## src/rtl/tpu_pkg.sv

```systemverilog
// Shared array geometry and the packed per-column psum vector type for the
// systolic array datapath.
package tpu_pkg;

  localparam int ARRAY_N   = 4;
  localparam int ACC_WIDTH = 32;

  typedef logic [ARRAY_N-1:0][ACC_WIDTH-1:0] psum_vec_t;

endpackage

```

## src/rtl/sync_fifo.sv

```systemverilog
// Single-clock FIFO with one write and one read per cycle, a registered occupancy
// count, and synchronous active-low reset plus synchronous clear.
module sync_fifo #(
  parameter int WIDTH = 32,
  parameter int DEPTH = 8
) (
  input  logic                     clk_i,
  input  logic                     rst_ni,
  input  logic                     clear_i,
  input  logic                     wr_en_i,
  input  logic [WIDTH-1:0]         wr_data_i,
  input  logic                     rd_en_i,
  output logic [WIDTH-1:0]         rd_data_o,
  output logic [$clog2(DEPTH):0]   count_o,
  output logic                     full_o,
  output logic                     empty_o
);

  localparam int PW = $clog2(DEPTH);
  localparam int CW = PW + 1;

  logic [WIDTH-1:0] mem_q [DEPTH];
  logic [PW-1:0]    wr_ptr_q, wr_ptr_d;
  logic [PW-1:0]    rd_ptr_q, rd_ptr_d;
  logic [CW-1:0]    count_q,  count_d;
  logic             do_wr, do_rd;

  assign empty_o = (count_q == '0);
  assign full_o  = (count_q == CW'(DEPTH));

  // A write into a full FIFO is still accepted when a read frees a slot in the same cycle.
  assign do_rd = rd_en_i & ~empty_o;
  assign do_wr = wr_en_i & (~full_o | do_rd);

  always_comb begin
    wr_ptr_d = wr_ptr_q;
    rd_ptr_d = rd_ptr_q;
    count_d  = count_q;
    if (clear_i) begin
      wr_ptr_d = '0;
      rd_ptr_d = '0;
      count_d  = '0;
    end else begin
      if (do_wr) wr_ptr_d = wr_ptr_q + PW'(1);
      if (do_rd) rd_ptr_d = rd_ptr_q + PW'(1);
      if (do_wr && !do_rd)      count_d = count_q + CW'(1);
      else if (do_rd && !do_wr) count_d = count_q - CW'(1);
    end
  end

  always_ff @(posedge clk_i) begin
    if (!rst_ni) begin
      wr_ptr_q <= '0;
      rd_ptr_q <= '0;
      count_q  <= '0;
    end else begin
      wr_ptr_q <= wr_ptr_d;
      rd_ptr_q <= rd_ptr_d;
      count_q  <= count_d;
    end
  end

  always_ff @(posedge clk_i) begin
    if (rst_ni && !clear_i && do_wr) mem_q[wr_ptr_q] <= wr_data_i;
  end

  assign rd_data_o = mem_q[rd_ptr_q];
  assign count_o   = count_q;

endmodule

```

## src/rtl/psum_deskew_fifo.sv

```systemverilog
// Aligns the staggered bottom-row psums of the systolic array into whole result
// vectors and queues them for the downstream accumulator on a valid/ready port.
module psum_deskew_fifo
  import tpu_pkg::*;
#(
  parameter int N          = ARRAY_N,
  parameter int ACC_WIDTH  = tpu_pkg::ACC_WIDTH,
  parameter int FIFO_DEPTH = 8,
  parameter int AF_LEVEL   = 6
) (
  input  logic                          clk,
  input  logic                          rst_n,
  input  logic                          clear,
  input  logic                          in_valid,
  input  logic [N*ACC_WIDTH-1:0]        psum_in,
  output logic                          out_valid,
  input  logic                          out_ready,
  output logic [N*ACC_WIDTH-1:0]        out_data,
  output logic [$clog2(FIFO_DEPTH):0]   fifo_count,
  output logic                          almost_full,
  output logic                          overflow
);

  localparam int CW = $clog2(FIFO_DEPTH) + 1;

  logic [N*ACC_WIDTH-1:0] aligned;
  logic [N*ACC_WIDTH-1:0] head;
  logic [CW-1:0]          count;
  logic                   push, pop, full, empty;
  logic                   overflow_q, overflow_d;

  // Column j lags column 0 by j cycles, so it needs N-1-j stages to line up.
  for (genvar j = 0; j < N; j++) begin : g_col
    if (j == N-1) begin : g_pass
      assign aligned[j*ACC_WIDTH +: ACC_WIDTH] = psum_in[j*ACC_WIDTH +: ACC_WIDTH];
    end else begin : g_dly
      localparam int D = N - 1 - j;
      logic [D*ACC_WIDTH-1:0] dly_q;
      if (D == 1) begin : g_one
        always_ff @(posedge clk) begin
          if (!rst_n) dly_q <= '0;
          else        dly_q <= psum_in[j*ACC_WIDTH +: ACC_WIDTH];
        end
      end else begin : g_many
        always_ff @(posedge clk) begin
          if (!rst_n) dly_q <= '0;
          else        dly_q <= {dly_q[(D-1)*ACC_WIDTH-1:0], psum_in[j*ACC_WIDTH +: ACC_WIDTH]};
        end
      end
      assign aligned[j*ACC_WIDTH +: ACC_WIDTH] = dly_q[D*ACC_WIDTH-1 -: ACC_WIDTH];
    end
  end

  if (N == 1) begin : g_tag_none
    assign push = in_valid & ~clear;
  end else if (N == 2) begin : g_tag_one
    logic tag_q;
    always_ff @(posedge clk) begin
      if (!rst_n || clear) tag_q <= 1'b0;
      else                 tag_q <= in_valid;
    end
    assign push = tag_q;
  end else begin : g_tag_many
    logic [N-2:0] tag_q;
    always_ff @(posedge clk) begin
      if (!rst_n || clear) tag_q <= '0;
      else                 tag_q <= {tag_q[N-3:0], in_valid};
    end
    assign push = tag_q[N-2];
  end

  assign pop = out_valid & out_ready;

  sync_fifo #(
    .WIDTH (N*ACC_WIDTH),
    .DEPTH (FIFO_DEPTH)
  ) u_fifo (
    .clk_i     (clk),
    .rst_ni    (rst_n),
    .clear_i   (clear),
    .wr_en_i   (push),
    .wr_data_i (aligned),
    .rd_en_i   (pop),
    .rd_data_o (head),
    .count_o   (count),
    .full_o    (full),
    .empty_o   (empty)
  );

  always_comb begin
    overflow_d = overflow_q;
    if (clear)                     overflow_d = 1'b0;
    else if (push && full && !pop) overflow_d = 1'b1;
  end

  always_ff @(posedge clk) begin
    if (!rst_n) overflow_q <= 1'b0;
    else        overflow_q <= overflow_d;
  end

  assign out_valid   = ~empty;
  assign out_data    = out_valid ? head : '0;
  assign fifo_count  = count;
  assign almost_full = (count >= CW'(AF_LEVEL));
  assign overflow    = overflow_q;

endmodule
```

## config.mk

```make
export PLATFORM = asap7
export DESIGN_NAME = psum_deskew_fifo
export DESIGN_NICKNAME = d
export VERILOG_FILES = /design/src/rtl/tpu_pkg.sv /design/src/rtl/sync_fifo.sv /design/src/rtl/psum_deskew_fifo.sv
export SDC_FILE = /design/constraint.sdc
export NUM_CORES = 1
export LEC_CHECK = 0
export BUFFER_PORTS_ARGS = -buffer_cell BUFx2_ASAP7_75t_R
export CAP_MARGIN = 20
export CELL_PAD_IN_SITES_DETAIL_PLACEMENT = 1
export CELL_PAD_IN_SITES_GLOBAL_PLACEMENT = 2
export CORE_AREA = 2.5 2.5 45.2 45.4
export CORNER = BC
export CTS_CLUSTER_SIZE = 14
export DETAILED_ROUTE_END_ITERATION = 16
export DIE_AREA = 0 0 47.7 47.9
export PLACE_DENSITY = 0.92
export SLEW_MARGIN = 20
export SYNTH_ARGS = -nofsm -noshare
export SYNTH_HDL_FRONTEND = slang
export SYNTH_SLANG_ARGS = --single-unit
```

## constraint.sdc

```tcl
# times in ps, capacitances in fF
create_clock -name clk -period 382 [get_ports clk]
set_clock_uncertainty 15 [all_clocks]
set_input_delay 95.5 -clock clk [delete_from_list [all_inputs] [get_ports clk]]
set_output_delay 95.5 -clock clk [all_outputs]
set_load 5 [all_outputs]
```

## Word-level counts from Yosys, hierarchy flattened

Memories as Yosys holds them, arrays and structs flattened. A register that Yosys moved wholly into a read port is not among the register bits.
Index checks and enable logic that the tools add are counted.

| word-level totals | value |
|---|---|
| register bits | 206 |
| bits in writable memories | 1024 |
| input port bits | 133 |
| output and inout port bits | 135 |
| word-level logic and storage cells | 44 |
| memories | 1 |

| cells by class | value |
|---|---|
| $add $sub $neg | 4 |
| order comparisons | 1 |
| equality and inequality tests | 1 |
| multiplexer cells | 7 |
| bitwise gates (word level) | 7 |
| reduce and logical (&&, ||, !) cells | 15 |

Memory list:

| name | words | bits a word | rd ports | clocked after Yosys merged registers in | write ports | line | text |
|---|---|---|---|---|---|---|---|
| u_fifo.mem_q | 8 | 128 | 1 | 1 | 1 | sync_fifo.sv:22 | `logic [WIDTH-1:0] mem_q [DEPTH];` |

Operator list:

| cell | count |
|---|---|
| 2-to-1 mux 128 bit | 1 |
| 2-to-1 mux 4 bit | 2 |
| adder 3 x 1 -> 3 bit, second input constant | 2 |
| logical AND 1 bit | 6 |
| 2-to-1 mux 3 bit | 2 |
| logical NOT 1 bit | 5 |
| adder 4 x 1 -> 4 bit, second input constant | 1 |
| equality test 4 bit, second input constant | 1 |
| greater-or-equal comparator 4 x 3 -> 1 bit, second input constant | 1 |
| logical NOT 4 bit | 1 |
| subtractor 4 x 1 -> 4 bit, second input constant | 1 |
| bitwise AND 1 bit | 3 |
| NOT 1 bit | 3 |
| 2-to-1 mux 1 bit | 2 |
| nonzero test 2 bit | 1 |
| OR reduction 2 bit | 1 |
| logical OR 1 bit | 1 |
| OR 1 bit | 1 |

## Logic depth before layout (Yosys ltp)

Gate-level depths: netlist of run 1.

| logic depth | value |
|---|---|
| word-level depth | 10 |
| gate-level depth with buffers | 8 |
| gate-level depth less buffers | 7 |

## Modules after synthesis

A second synthesis of run 1 with hierarchy kept.

| second synthesis, totals | value |
|---|---|
| cell total of the unflattened synthesis | 6795 |
| area, all modules | 838.467 µm² |

Modules (own cells, without submodules):

| module | times used | cells an instance | area an instance (µm²) | sequential area each (µm²) |
|---|---|---|---|---|
| sync_fifo | 1 | 6039 | 737.413 | 302.389 |
| psum_deskew_fifo | 1 | 756 | 101.054 | 57.154 |

## Least setup slack after synthesis of run 1

OpenSTA, ideal clock, no wires.

| path | value |
|---|---|
| path type | flip-flop to output port |
| start | register u_fifo.count_q[0] (netlist: u_fifo.count_o[0]) |
| end | output out_data[87] |
| data arrival time | 197.7 ps |
| data required time | 271.5 ps |
| slack | 73.8 ps |
| stages on the path, launching flop included | 7 |
| buffers on the path | 3 |
| cells stage by stage | DFFHQNx1 -> AND4x1 -> BUFx2 -> INVx1 -> BUFx2 -> BUFx2 -> AND3x1 |

| between the ends | value |
|---|---|
| word-level cells in the longest chain between the ends | 2 |

RTL lines:

| item | line | text |
|---|---|---|
| start, declared | sync_fifo.sv:25 | `logic [CW-1:0] count_q, count_d;` |
| start signal, assigned | sync_fifo.sv:59 | `count_q <= count_d;` |
| logical NOT 4 bit | sync_fifo.sv:28 | `assign empty_o = (count_q == '0);` |
| 2-to-1 mux 128 bit | psum_deskew_fifo.sv:102 | `assign out_data = out_valid ? head : '0;` |
| end, declared | psum_deskew_fifo.sv:18 | `output logic [N*ACC_WIDTH-1:0] out_data,` |

No other way between the ends.

==> impl_summary.md, run 1 <==
Final layout
Measured on the finished design, the core utilization comes to 0.4855. The sequential cell area is 359.6 µm². From synthesis to final layout, the design area changed by 8.563%.

Excluding fillers, the count of instances in the completed layout stands at roughly 6700. The net count of the finished layout is 6370. In the final layout, the share of cells above drive strength 1 is 0.3240. The post-route cell area is 883.5 µm². After filler insertion, the fill cell instance count of the layout stands at 11180. The library cell used most frequently in the layout, excluding fill and tap cells, is DFFHQNx1_ASAP7_75t_R. The library cells used most frequently in the layout, excluding fill and tap cells, are DFFHQNx1_ASAP7_75t_R, AOI21x1_ASAP7_75t_R, OA21x2_ASAP7_75t_R. 0 antenna diodes ended up in the layout.

The area of the multi-input gates is approximately 380 µm².

Min path
Counting instances, the worst hold path has a depth of 1. The worst hold path belongs to the class reg -> reg. The worst hold path terminates at g_col[0].g_dly.dly_q[71]. The start point of the worst hold path is g_col[0].g_dly.dly_q[39].

CTS
The root buffer cell chosen for the clock tree is BUFx16f_ASAP7_75t_R. The maximum number of buffers from clock root to sink is 3. The total clock buffers created by CTS is slightly below 100.

The CTS tree is done. The source-to-sink clock delay at the later pin of the worst-skew pair is 82 ps. The total number of H-tree levels is 3.

The clock sink total is 1233. Clock-pin slew was measured on the worst setup and hold paths at between 10 and 15 ps.

Routing
In the routed layout, each cell is associated on average with a via count of approximately 8.6. Summed over all layers, the routed wires come to between 20000 and 25000 µm. The DRC violation count after routing is 0. The number of DRC markers after the initial detailed-route iteration is roughly 1200. Dividing the detail-routed wire length by the instance count gives 3.290 µm. The routed via count is approximately 57000. The first detailed-routing pass ran for 4 iterations.

The detail route stage leaves a number of antenna-violating nets equal to 0.

Critical path
The critical path in this run is classified as reg -> out. The worst setup path is launched from a flip-flop. The total buffers and inverters traversed by the critical path is 3. STA puts the critical path data required time at around 270 ps.

The capturing element type of the critical path is a primary output. The largest single stage delay on the critical path is between 50 and 60 ps. The worst reg-to-reg setup slack is slightly above 80 ps. The kind of cell with the highest combined delay along the critical path is buffers and inverters. The worst path arrival time is roughly 320 ps. The worst flop-to-flop path endpoint is u_fifo.mem_q[6][70]. The number of cells on the worst reg-to-reg path is 6. The cell with the largest stage delay on the worst path is DFFHQNx3_ASAP7_75t_R. The critical path goes through BUFx6f > BUFx12f > OA211x2 > OR3x1 > AND3x1 > BUFx3. The launch point of the worst reg-to-reg path is u_fifo.count_o[0]. The maximum fanout encountered on the critical timing path is 38.

Run
The tool flagged a number of max-cap violations equal to 0.

Timing
The share of the clock period used by the worst path is 1.138. The number of hold-slack violations in the final timing report is 0. Headroom to the max-slew limit came out at 0.2402.

The pin slew with the least headroom to its limit is 243.1 ps. Setup repair after global routing could not meet its margin everywhere. The highest clock rate is about 2300 MHz. The setup TNS is -3948 ps. The count of endpoints failing setup in the final report is roughly 130.

The shortest period the worst path allows is between 400 and 500 ps. The count of final max-slew check failures came to 0. Hold is met by about 11 ps.

In the post-route analysis, the smallest setup slack over all paths is -52.78 ps.

Floorplan
The die is approximately 48 µm tall. The die covers approximately 2300 µm². Pin placement for this block handled around 270 I/O pins. Row generation in the floorplan step produced 158 rows.

The die outline width is about 48 µm. The initial utilization of the core area, before any placement, comes to 0.4472. The floorplan core area is between 1500 and 2000 µm².

Power
The share of total power dissipated in the clock network is 0.491. VDD sags by at most around 7.0 mV. After layout, the design draws a total of about 11 mW.

The analysis attributes to cell leakage a power of between 600 and 700 nW. The power density over the cells is ~13000 nW/µm². The share of total power dissipated in sequential elements is 0.462.

The relative contribution of combinational cells to total power is 0.047. The internal portion of the total power is approximately 8.9 mW. The reported net switching power is approximately 2.2 mW. Of the total power, the share spent switching nets is 0.1996.

Place
The total half-perimeter wirelength after legalization and detailed placement is between 10000 and 15000 µm. The number of port buffers is around 270. Once placement completed, the tool counted placed cells totaling approximately 6400. The total placed instance area is 815.8 µm².

Prior to clock tree synthesis, the placed netlist has a worst setup slack of between 30 and 40 ps. At the end of routability-driven placement, the weighted congestion stood at ~0.56.

Run status
The run finished, with violations left. The final reports fail on negative setup slack.

Yosys
The cell count after synthesis came out at around 6200. In the synthesized netlist the async set-or-reset flop fraction comes to 0. The total number of yosys warnings is 1.

In this run, synthesis produced a sequential element count of 1233. A synthesized cell averages ~0.13 µm². The synthesized netlist occupies a cell area of 813.8 µm².

The distinct cell type count of the synthesized netlist is 35. The share of Yosys cell area claimed by the top area cell type is 0.4418. The total nets after synthesis is 6352. Ranked by total cell area, the synthesized netlist is headed by DFFHQNx1_ASAP7_75t_R, AOI21x1_ASAP7_75t_R, OA21x2_ASAP7_75t_R. The main flop type after synthesis is DFFHQNx1_ASAP7_75t_R. Summed over all instances, the cell type with the most area after synthesis is DFFHQNx1_ASAP7_75t_R. The share of the Yosys chip area taken by registers is 0.4418.

Global route
The global router's overall resource usage is 0.1096. The first global-routing pass estimated about 32000 µm of wire. The aggregate global routing overflow is 0. The via count of the first global-routing pass is 53490. The largest net degree at the start of global routing is 77.
-- sequential cells by signal, indices dropped and copies added (netlist names), named ones only --
signal and count:
g_tag_many.tag_q 3, u_fifo.wr_ptr_q 3, g_col.g_dly.dly_q 192, overflow 1, u_fifo.mem_q 1024, u_fifo.rd_ptr_q 3
u_fifo.count_o 4
-- worst reg2reg max path, stage by stage, from the launching register on --
cell	delay (ps)
DFFHQNx1_ASAP7_75t_R	39
BUFx3_ASAP7_75t_R	20
AND3x2_ASAP7_75t_R	28
AO21x2_ASAP7_75t_R	46
NOR2x2_ASAP7_75t_R	55
BUFx3_ASAP7_75t_R	49
AOI21x1_ASAP7_75t_R	32
-- worst max path at each step --
stage	from	end	slack, ps	cells past startpoint
floorplan	u_fifo.count_o[0]	out_data[87]	74	6
global placement	flip-flop	out_data[89]	41	6
detailed placement	flip-flop	out_data[53]	40	8
CTS	flip-flop	out_data[117]	-48	7
global route	flip-flop	out_data[45]	-71	6
finish	flip-flop	out_data[45]	-53	6
-- layer usage --
metal | vias to the layer above | wire length [µm] | global-route usage
M7 | - | 0 | 0
M6 | 2 | 16 | 0
M5 | 7 | 503 | 0.01925
M4 | 398 | 2153 | 0.02460
M3 | 3112 | 11080 | 0.2356
M2 | 32970 | 8155 | 0.2491
M1 | 20980 | - | -
-- power groups by stage --
stage	Clock [mW]	Sequential, mW	Combinational [mW]
3_3_place_gp	0	5.26	0.489
2_1_floorplan	0	5.20	0.456
3_5_place_dp	0	5.26	0.494
6_report	5.44	5.11	0.522
5_1_grt	5.62	5.11	0.545
4_1_cts	5.46	5.11	0.519
-- what timing repair did --
item / 4_1_cts / 5_1_grt
resized for setup: 123 / 199
endpoints found under the hold margin: 85 / 0
setup buffers: 2 / 16
pin swaps: 44 / 57
endpoints found under the setup margin: 129 / 128
gates cloned: 2 / 18
hold buffers: 85 / 0
-- cells in the mapped netlist (23+ instances only) --
cell type,number
OA211x2_ASAP7_75t_R,515
AO21x1_ASAP7_75t_R,164
BUFx2_ASAP7_75t_R,495
OA21x2_ASAP7_75t_R,642
BUFx3_ASAP7_75t_R,146
INVx1_ASAP7_75t_R,590
DFFHQNx1_ASAP7_75t_R,1233
BUFx4f_ASAP7_75t_R,23
OR3x1_ASAP7_75t_R,389
NAND2x1_ASAP7_75t_R,486
NOR2x1_ASAP7_75t_R,136
AND3x1_ASAP7_75t_R,423
AOI21x1_ASAP7_75t_R,833
AND2x2_ASAP7_75t_R,102
-- layout make-up --
cell class	count	share of cell area
Timing Repair inverter	1	0.00009901
Timing Repair Buffer	588	0.07064
Sequential cell	1233	0.4071
Inverter	592	0.02959
Tap cell	396	0.01307
Clock buffer	125	0.05162
Multi-Input combinational cell	3722	0.4274
Clock inverter	2	0.0005611
-- logic make-up (layout without fill, tap and decap cells) --
group                      Yosys count  after routing  share of synthesized area
DFF                               1233           1233                     0.4418
xor gates and xnor gates             2              2                  0.0003941
buffers and inverters             1263           1308                    0.09644
adders and majority gates            1              1                  0.0002508
AOI/OAI and AO/OA                 2161           2161                     0.2925
and+or+nand+nor                   1558           1558                     0.1686
Power figures use the tool's default switching activity.
==> run 2, diff against run 1 <==
Settings changed: BUFFER_PORTS_ARGS -buffer_cell BUFx2_ASAP7_75t_R to -buffer_cell BUFx4_ASAP7_75t_R.
==> run 2 against run 1 <==
Effect of this change:
- the flow still finishes with violations (negative setup slack)
- sequential cell count is the same
- utilization grew 1.2 points
- final area grew 2.4%
- clock power shrank 1%
- global-route usage grew 0.29 points
==> impl_summary.md, run 2 (synthesized netlist as in run 1, its figures left out) <==
Run status
The flow ran to the end, but the final reports show violations. The final reports fail on negative setup slack.

Routing
The DRC violation count after routing is 0. Using the TritonRoute via totals, the vias-per-cell ratio works out to between 8 and 9. The average routed wire per standard cell is 3.396 µm. Summed over all layers, the routed wires come to around 23000 µm. The detailed router placed approximately 58000 vias in this run.

The first detailed-routing pass took 6 iterations. In this run the remaining antenna-violating nets after routing total 0. In this run, the number of DRC markers left after iteration 0 of detailed routing was between 1000 and 1500.

Timing
The setup TNS is -3979 ps. The number of hold-slack violations in the final timing report is 0. After layout, the worst setup slack is -39.75 ps.

Derived from the worst setup path, the maximum achievable clock frequency is ~2400 MHz. The count of endpoints failing setup in the final report is approximately 130. For the pin with the worst max-slew slack, the measured transition is ~250 ps.

In this run the tightest slew margin relative to its limit is 0.2101. The hold slack is 8.594 ps. The share of the clock period used by the worst path is 1.104. The shortest period the worst path allows is 421.7 ps. Setup repair after global routing could not meet its margin everywhere. The count of final max-slew check failures is 0.

Final layout
The post-route cell area is around 900 µm². The fraction of final layout cells sized beyond drive strength 1 is 0.3288. The register with the most flip-flops in the layout has between 1000 and 1500 of them.

The library cells used most frequently in the layout, excluding fill and tap cells, are DFFHQNx1_ASAP7_75t_R, AOI21x1_ASAP7_75t_R, OA21x2_ASAP7_75t_R. The fraction of the core area covered by cells at the end of the flow is 0.4970. The number of nets at the end of the flow is around 6400.

The final instance count without filler cells is about 6600. The area added between synthesis and finish is 11.14%. The count of antenna diodes in the layout is 0. The register with the most flip-flops is u_fifo.mem_q. The most common library cell in the layout ignoring fill and taps is DFFHQNx1_ASAP7_75t_R.

Critical path
The startpoint identified for the worst register-to-register timing path is u_fifo.count_o[0]. For the worst flop-to-flop path, the logic depth is 7. Data arrives at the worst endpoint at between 300 and 400 ps. The critical path ends at out_data[21]. STA classifies the critical path endpoint as a primary output. For the worst setup path, the data required time is ~270 ps. The category of the critical setup timing path is reg -> out. The worst register-to-register path ends at u_fifo.mem_q[7][73].

The maximum fanout encountered on the critical timing path is 54. The kind of launch point of the worst setup path is a flip-flop. The worst reg-to-reg setup slack is about 75 ps.

Power
The share of total power dissipated in combinational logic is 0.049. Of the total power, the clock network draws 0.488. Summed over all nets, the switching power comes to 2.234 mW. The net switching fraction of the power is 0.2026. The leakage power summed over all cells is roughly 710 nW. Internal power comes to roughly 9 mW. The sequential cell fraction of total power is 0.464. Power comes to ~11 mW.

VDD sags by at most ~6.5 mV. The power density over the cells is ~12000 nW/µm².

Min path
The min-delay analysis places its worst path in the category reg -> reg.

Place
Buffers placed on the I/O ports in this run total between 200 and 300. Summing all placed instances gives a cell area of approximately 820 µm². The setup slack at placement is between 20 and 30 ps.

After legalization and detailed placement, the total HPWL measured 13150 µm. At the end of routability-driven placement, the weighted congestion stood at roughly 0.56. Once placement completed, the tool counted placed cells totaling 6400.

Global route
The aggregate global routing overflow is 0. Entering global routing, the biggest net connects about 110 pins. For this run, the total global-route usage over all layers was measured as 0.1124. The first global-routing pass estimated about 32000 µm of wire.

The via count of the first global-routing pass is between 50000 and 60000.

Run
Max-cap violations in this run came to 0.

Floorplan
The die covers ~2300 µm². The effective utilization at floorplan is 0.4472. The count of boundary I/O pins is ~270. The die is approximately 48 µm wide. Measured along the y axis, the die boundary spans roughly 48 µm. The floorplan core area is 1820 µm². The number of rows created at floorplan is 158.

CTS
The number of clock buffers added by TritonCTS is between 90 and 100. The H-tree was split into 3 levels. TritonCTS built the clock tree. The clock passes through at most 3 buffers. For this design, the sink count on the clock tree is 1233. The clock root buffer is BUFx16f_ASAP7_75t_R. Clock-pin slew was measured on the worst setup and hold paths at 10 ps.

For the worst-skew pair, the clock arrives at the later sink with an insertion delay of approximately 84 ps.
==> run 2: how the worst min path moves through the flow <==
stage | from | endpoint | cells past startpoint
4_1_cts | psum_in[63] | g_col[1].g_dly.dly_q[31] | 2
5_1_grt | g_col[0].g_dly.dly_q[0] | g_col[0].g_dly.dly_q[32] | 1
3_5_place_dp | g_col[0].g_dly.dly_q[0] | g_col[0].g_dly.dly_q[32] | 1
6_report | g_col[0].g_dly.dly_q[0] | g_col[0].g_dly.dly_q[32] | 1
2_1_floorplan | g_col[0].g_dly.dly_q[0] | g_col[0].g_dly.dly_q[32] | 1
3_3_place_gp | g_col[0].g_dly.dly_q[0] | g_col[0].g_dly.dly_q[32] | 1
==> run 2: layout make-up <==
type,count,area (µm²)
Fill cell,11140,915.4
Multi-Input combinational cell,3722,379.5
Sequential cell,1233,359.6
Timing Repair Buffer,578,82.17
Clock buffer,110,43.78
Inverter,592,26.14
Tap cell,396,11.55
Clock inverter,5,1.691
==> run 2: power by group through the flow <==
stage	clock network (mW)	logic, mW	registers (mW)
6_report	5.38	0.535	5.11
5_1_grt	5.54	0.557	5.12
3_3_place_gp	0	0.510	5.26
2_1_floorplan	0	0.456	5.20
4_1_cts	5.39	0.527	5.11
3_5_place_dp	0	0.514	5.26
==> run 2: critical path: stages (launching register included) <==
cell and delay, ps:
DFFHQNx3_ASAP7_75t_R 50, BUFx6f_ASAP7_75t_R 17, INVx8_ASAP7_75t_R 10, BUFx12f_ASAP7_75t_R 20, OA211x2_ASAP7_75t_R 47, OR3x1_ASAP7_75t_R 21, AND3x1_ASAP7_75t_R 13, BUFx4_ASAP7_75t_R 21
==> run 2: layer usage <==
metal / routed length (µm) / vias up / global-route usage
M6: 0 / 0 / 0
M2: 8352 / 33540 / 0.2587
M3: 11460 / 3262 / 0.2408
M1: - / 20950 / -
M7: 0 / - / 0
M4: 2199 / 361 / 0.02357
M5: 523 / 0 / 0.01941
==> run 2: what timing repair did <==
item	CTS	global route
endpoints found under the setup margin	129	128
hold buffers	24	0
gates resized for setup	260	278
pin swaps	21	167
setup buffers	18	15
endpoints found under the hold margin	24	0
cloned	33	34
==> run 3, diff against run 2 <==
Settings changed: CORE_AREA 2.5 2.5 45.2 45.4 to 1 1 44.8 45, DIE_AREA 0 0 47.7 47.9 to 0 0 45.8 46, PLACE_DENSITY 0.92 to 0.91, SLEW_MARGIN 20 to 15, SYNTH_HIERARCHICAL set to 1, SYNTH_MINIMUM_KEEP_SIZE set to 0.
==> run 3 against run 2 <==
Effect of this change:
- the run still ends with negative setup slack unresolved
- worst setup slack got worse by 14 ps
- critical path depth rose by 2
- non-clock buffer count rose by 60
- final cell count rose by 11%
- sequential cell count did not move
- routed wire length rose by 0.63%
- combinational power fell by 13%
==> impl_summary.md, run 3 <==
Yosys
The most common cell in the synthesized netlist is DFFHQNx1_ASAP7_75t_R. The Yosys step of the flow raised 33 warnings. The synthesized design spends more area on one cell type than any other, namely DFFHQNx1_ASAP7_75t_R. Counting flops with an async set or reset pin after synthesis yields a share of 0.

The average instance area after synthesis is 0.1234 µm². The post-synthesis sequential element count is 1233. The distinct cell type count of the synthesized netlist is 33. In the post-synthesis netlist, the biggest area contributors are DFFHQNx1_ASAP7_75t_R, AO21x1_ASAP7_75t_R, INVx1_ASAP7_75t_R. The number of instances in the synthesized netlist is about 6800. Of the post-synthesis cell area, the dominant cell type holds 0.4288. The fraction of the yosys area taken by sequential cells is 0.4288. The total nets after synthesis is between 6000 and 7000. The synthesized area is between 800 and 900 µm². By count the netlist is led by DFFHQNx1_ASAP7_75t_R, INVx1_ASAP7_75t_R, AO21x1_ASAP7_75t_R. The main flop type after synthesis is DFFHQNx1_ASAP7_75t_R.

Timing
The shortest period the worst path allows is around 440 ps. Setup total negative slack on the finished layout was measured at -5128 ps. The worst pin sits at a relative slew slack of 0.2961. Setup violations remaining at the end of the flow were counted as 137.

Setup repair after global routing could not meet its margin everywhere. The highest clock rate is ~2300 MHz. The count of final max-slew check failures is 0.

For the pin with the worst max-slew slack, the measured transition is approximately 230 ps. Of the available clock period, the critical path in the final layout requires 1.140. The number of hold-slack violations in the final timing report was 0. After layout, the worst setup slack is -53.30 ps.

Floorplan
The number of rows created at floorplan is around 160. The floorplan step defined a core boundary enclosing approximately 1900 µm². The die is roughly 46 µm tall. The die outline width is 45.80 µm.

For this configuration, the core starts out at a cell density of 0.4383. The area enclosed by the die boundary is 2107 µm². Pin placement for this block handled about 270 I/O pins.

Final layout
The register with the most flip-flops is u_fifo/mem_q. The final instance count without filler cells is ~7400. The number of nets at the end of the flow is slightly above 7000. The count of antenna diodes in the layout is 0. From synthesis to final layout, the design area changed by 10.09%. The flip-flop count of the largest register, all copies and words added is 1024. Leaving out fill and tap cells, the most frequent cell in the layout is DFFHQNx1_ASAP7_75t_R. The top cell types in the final layout, fill and taps aside, are DFFHQNx1_ASAP7_75t_R, INVx1_ASAP7_75t_R, AO21x1_ASAP7_75t_R. The layout filler cell count is 12160. In the final layout, the share of cells above drive strength 1 is 0.2917.

Power
Summed over all cells, the static leakage comes to between 700 and 800 nW. The power density over the cells is around 12000 nW/µm². The worst IR drop on VDD is about 5.7 mV.

Run
The count of max-cap constraint violations is 0.

Global route
The aggregate global routing overflow is 0. The global router's overall resource usage is 0.1245. The global-route wire length before repair is between 30000 and 40000 µm. The via count of the first global-routing pass is 56420. Entering global routing, the biggest net connects 98 pins.

Critical path
Along the worst path, the maximum fanout reaches 20. The signal on the critical path passes through BUFx6f > BUFx12f > BUFx12f > NAND2x1 > OA211x2 > OR3x1 > OA21x2 > AND2x2 > BUFx4. The worst setup path is launched from a flip-flop. The capturing element type of the critical path is a primary output.

The delay contributed by the slowest stage of the critical path is between 50 and 60 ps. STA puts the critical path data required time at about 270 ps. The family with the most delay on the worst path is buffers and inverters.

At the worst endpoint, the arrival time is 325 ps. The category of the critical setup timing path is reg -> out. The most numerous cell type found on the critical path is BUFx12f_ASAP7_75t_R. The total buffers and inverters traversed by the critical path is 4. For this design, the slowest cell found on the critical path is DFFHQNx3_ASAP7_75t_R.

Routing
The number of vias per cell is a little over 8. The first routing iteration left approximately 1400 violations. The total length of routed wires is approximately 23000 µm. The first detailed-routing pass took 4 iterations.

The count of nets left with antenna violations once routing finished came out at 0. The average routed wire per standard cell is roughly 3.1 µm. In the routed design, unresolved DRC markers number 0. The routed via count is slightly above 60000.

Place
The total placed cells including tap cells is approximately 7000. The routability congestion estimate is 0.5601. The total half-perimeter wirelength after legalization and detailed placement is 13450 µm. Input and output buffers added on the ports amount to between 200 and 300. Timing analysis after detailed placement gives a worst setup slack of -15.03 ps.

Min path
The tightest min-delay check is of the in -> reg type.

CTS
The source-to-sink clock delay at the later pin of the worst-skew pair is around 84 ps. Clock tree synthesis found a total of 1233 sinks. In this run the number of H-tree levels came out at 3. TritonCTS built the clock tree. The clock transition time at the flip-flop clock pins of the worst setup and hold paths is approximately 12 ps. Clock tree synthesis inserted a total of 98 buffers. The root buffer cell chosen for the clock tree is BUFx16f_ASAP7_75t_R.

The maximum number of buffers from clock root to sink is 3.

Run status
The final reports fail on negative setup slack. The run finished, with violations left.
-- run 3: worst paths after layout --
check,from,depth (start not counted),endpoint,slack [ps]
setup / recovery,flip-flop,9,out_data[32],-53
setup reg to reg,u_fifo/count_o[1],10,u_fifo/mem_q[5][33],-3
hold reg to reg,g_tag_many.tag_q[1],1,g_tag_many.tag_q[2],16
hold / removal,psum_in[49],2,g_col[1].g_dly.dly_q[17],13
-- run 3: per-stage QoR --
step	util	power (mW)	hold WS, ps	instance area [µm²]
after CTS	0.4774	10.87	0.1738	913.3
final	0.4825	10.83	12.91	923.0
after global placement	0.4467	5.617	18.34	854.6
after global routing	0.4825	11.03	7.817	923.0
after detailed placement	0.4467	5.622	18.37	854.6
after floorplan	-	5.512	17.63	838.5
-- run 3: kinds of logic after synthesis --
logic type      share of synthesized area
simple gates                       0.1806
xor+xnor                        0.0001913
fa+ha+maj                       0.0002434
compound gates                     0.2651
buf+inv                            0.1251
flops                              0.4288
-- run 3: power by group --
group / switching (mW) / internal [mW] / total, mW
sequential: 0.0534 / 4.98 / 5.03
combinational: 0.206 / 0.257 / 0.464
clock: 1.89 / 3.45 / 5.34
total: 2.15 / 8.68 / 10.8
-- run 3: final cells by class --
| cell class | instances | area [µm²] | share of cell area |
|---|---|---|---|
| multi-input cells | 3850 | 376.9 | 0.4083 |
| inverters | 1109 | 48.71 | 0.05277 |
| clock inverters | 6 | 1.604 | 0.001738 |
| clock buffers | 109 | 43.35 | 0.04696 |
| repair buffers | 638 | 81.04 | 0.08779 |
| flip-flops and latches | 1233 | 359.6 | 0.3896 |
| well taps | 406 | 11.84 | 0.01283 |
-- run 3: worst reg2reg max path: stages, from the launching register on --
cell and delay (ps):
DFFHQNx1_ASAP7_75t_R 42, AND3x4_ASAP7_75t_R 25, NAND2x1_ASAP7_75t_R 11, INVx2_ASAP7_75t_R 12, INVx5_ASAP7_75t_R 11, AND2x2_ASAP7_75t_R 25
INVx1_ASAP7_75t_R 24, AND3x4_ASAP7_75t_R 42, NOR2x2_ASAP7_75t_R 24, BUFx24_ASAP7_75t_R 28, OA21x2_ASAP7_75t_R 116
-- run 3: timing repair --
action / in CTS / in global routing
setup endpoints to repair: 174 / 167
hold buffers: 48 / 0
gates cloned: 18 / 17
pin swaps: 20 / 39
resized for setup: 137 / 167
setup buffers: 14 / 11
hold endpoints to repair: 48 / 0
-- run 3: per-layer routing --
metal | GRT usage | wire, µm
M7 | 0 | 0
M6 | 0 | 0
M3 | 0.2607 | 11090
M5 | 0.01810 | 400
M2 | 0.3024 | 9011
M4 | 0.02276 | 2175
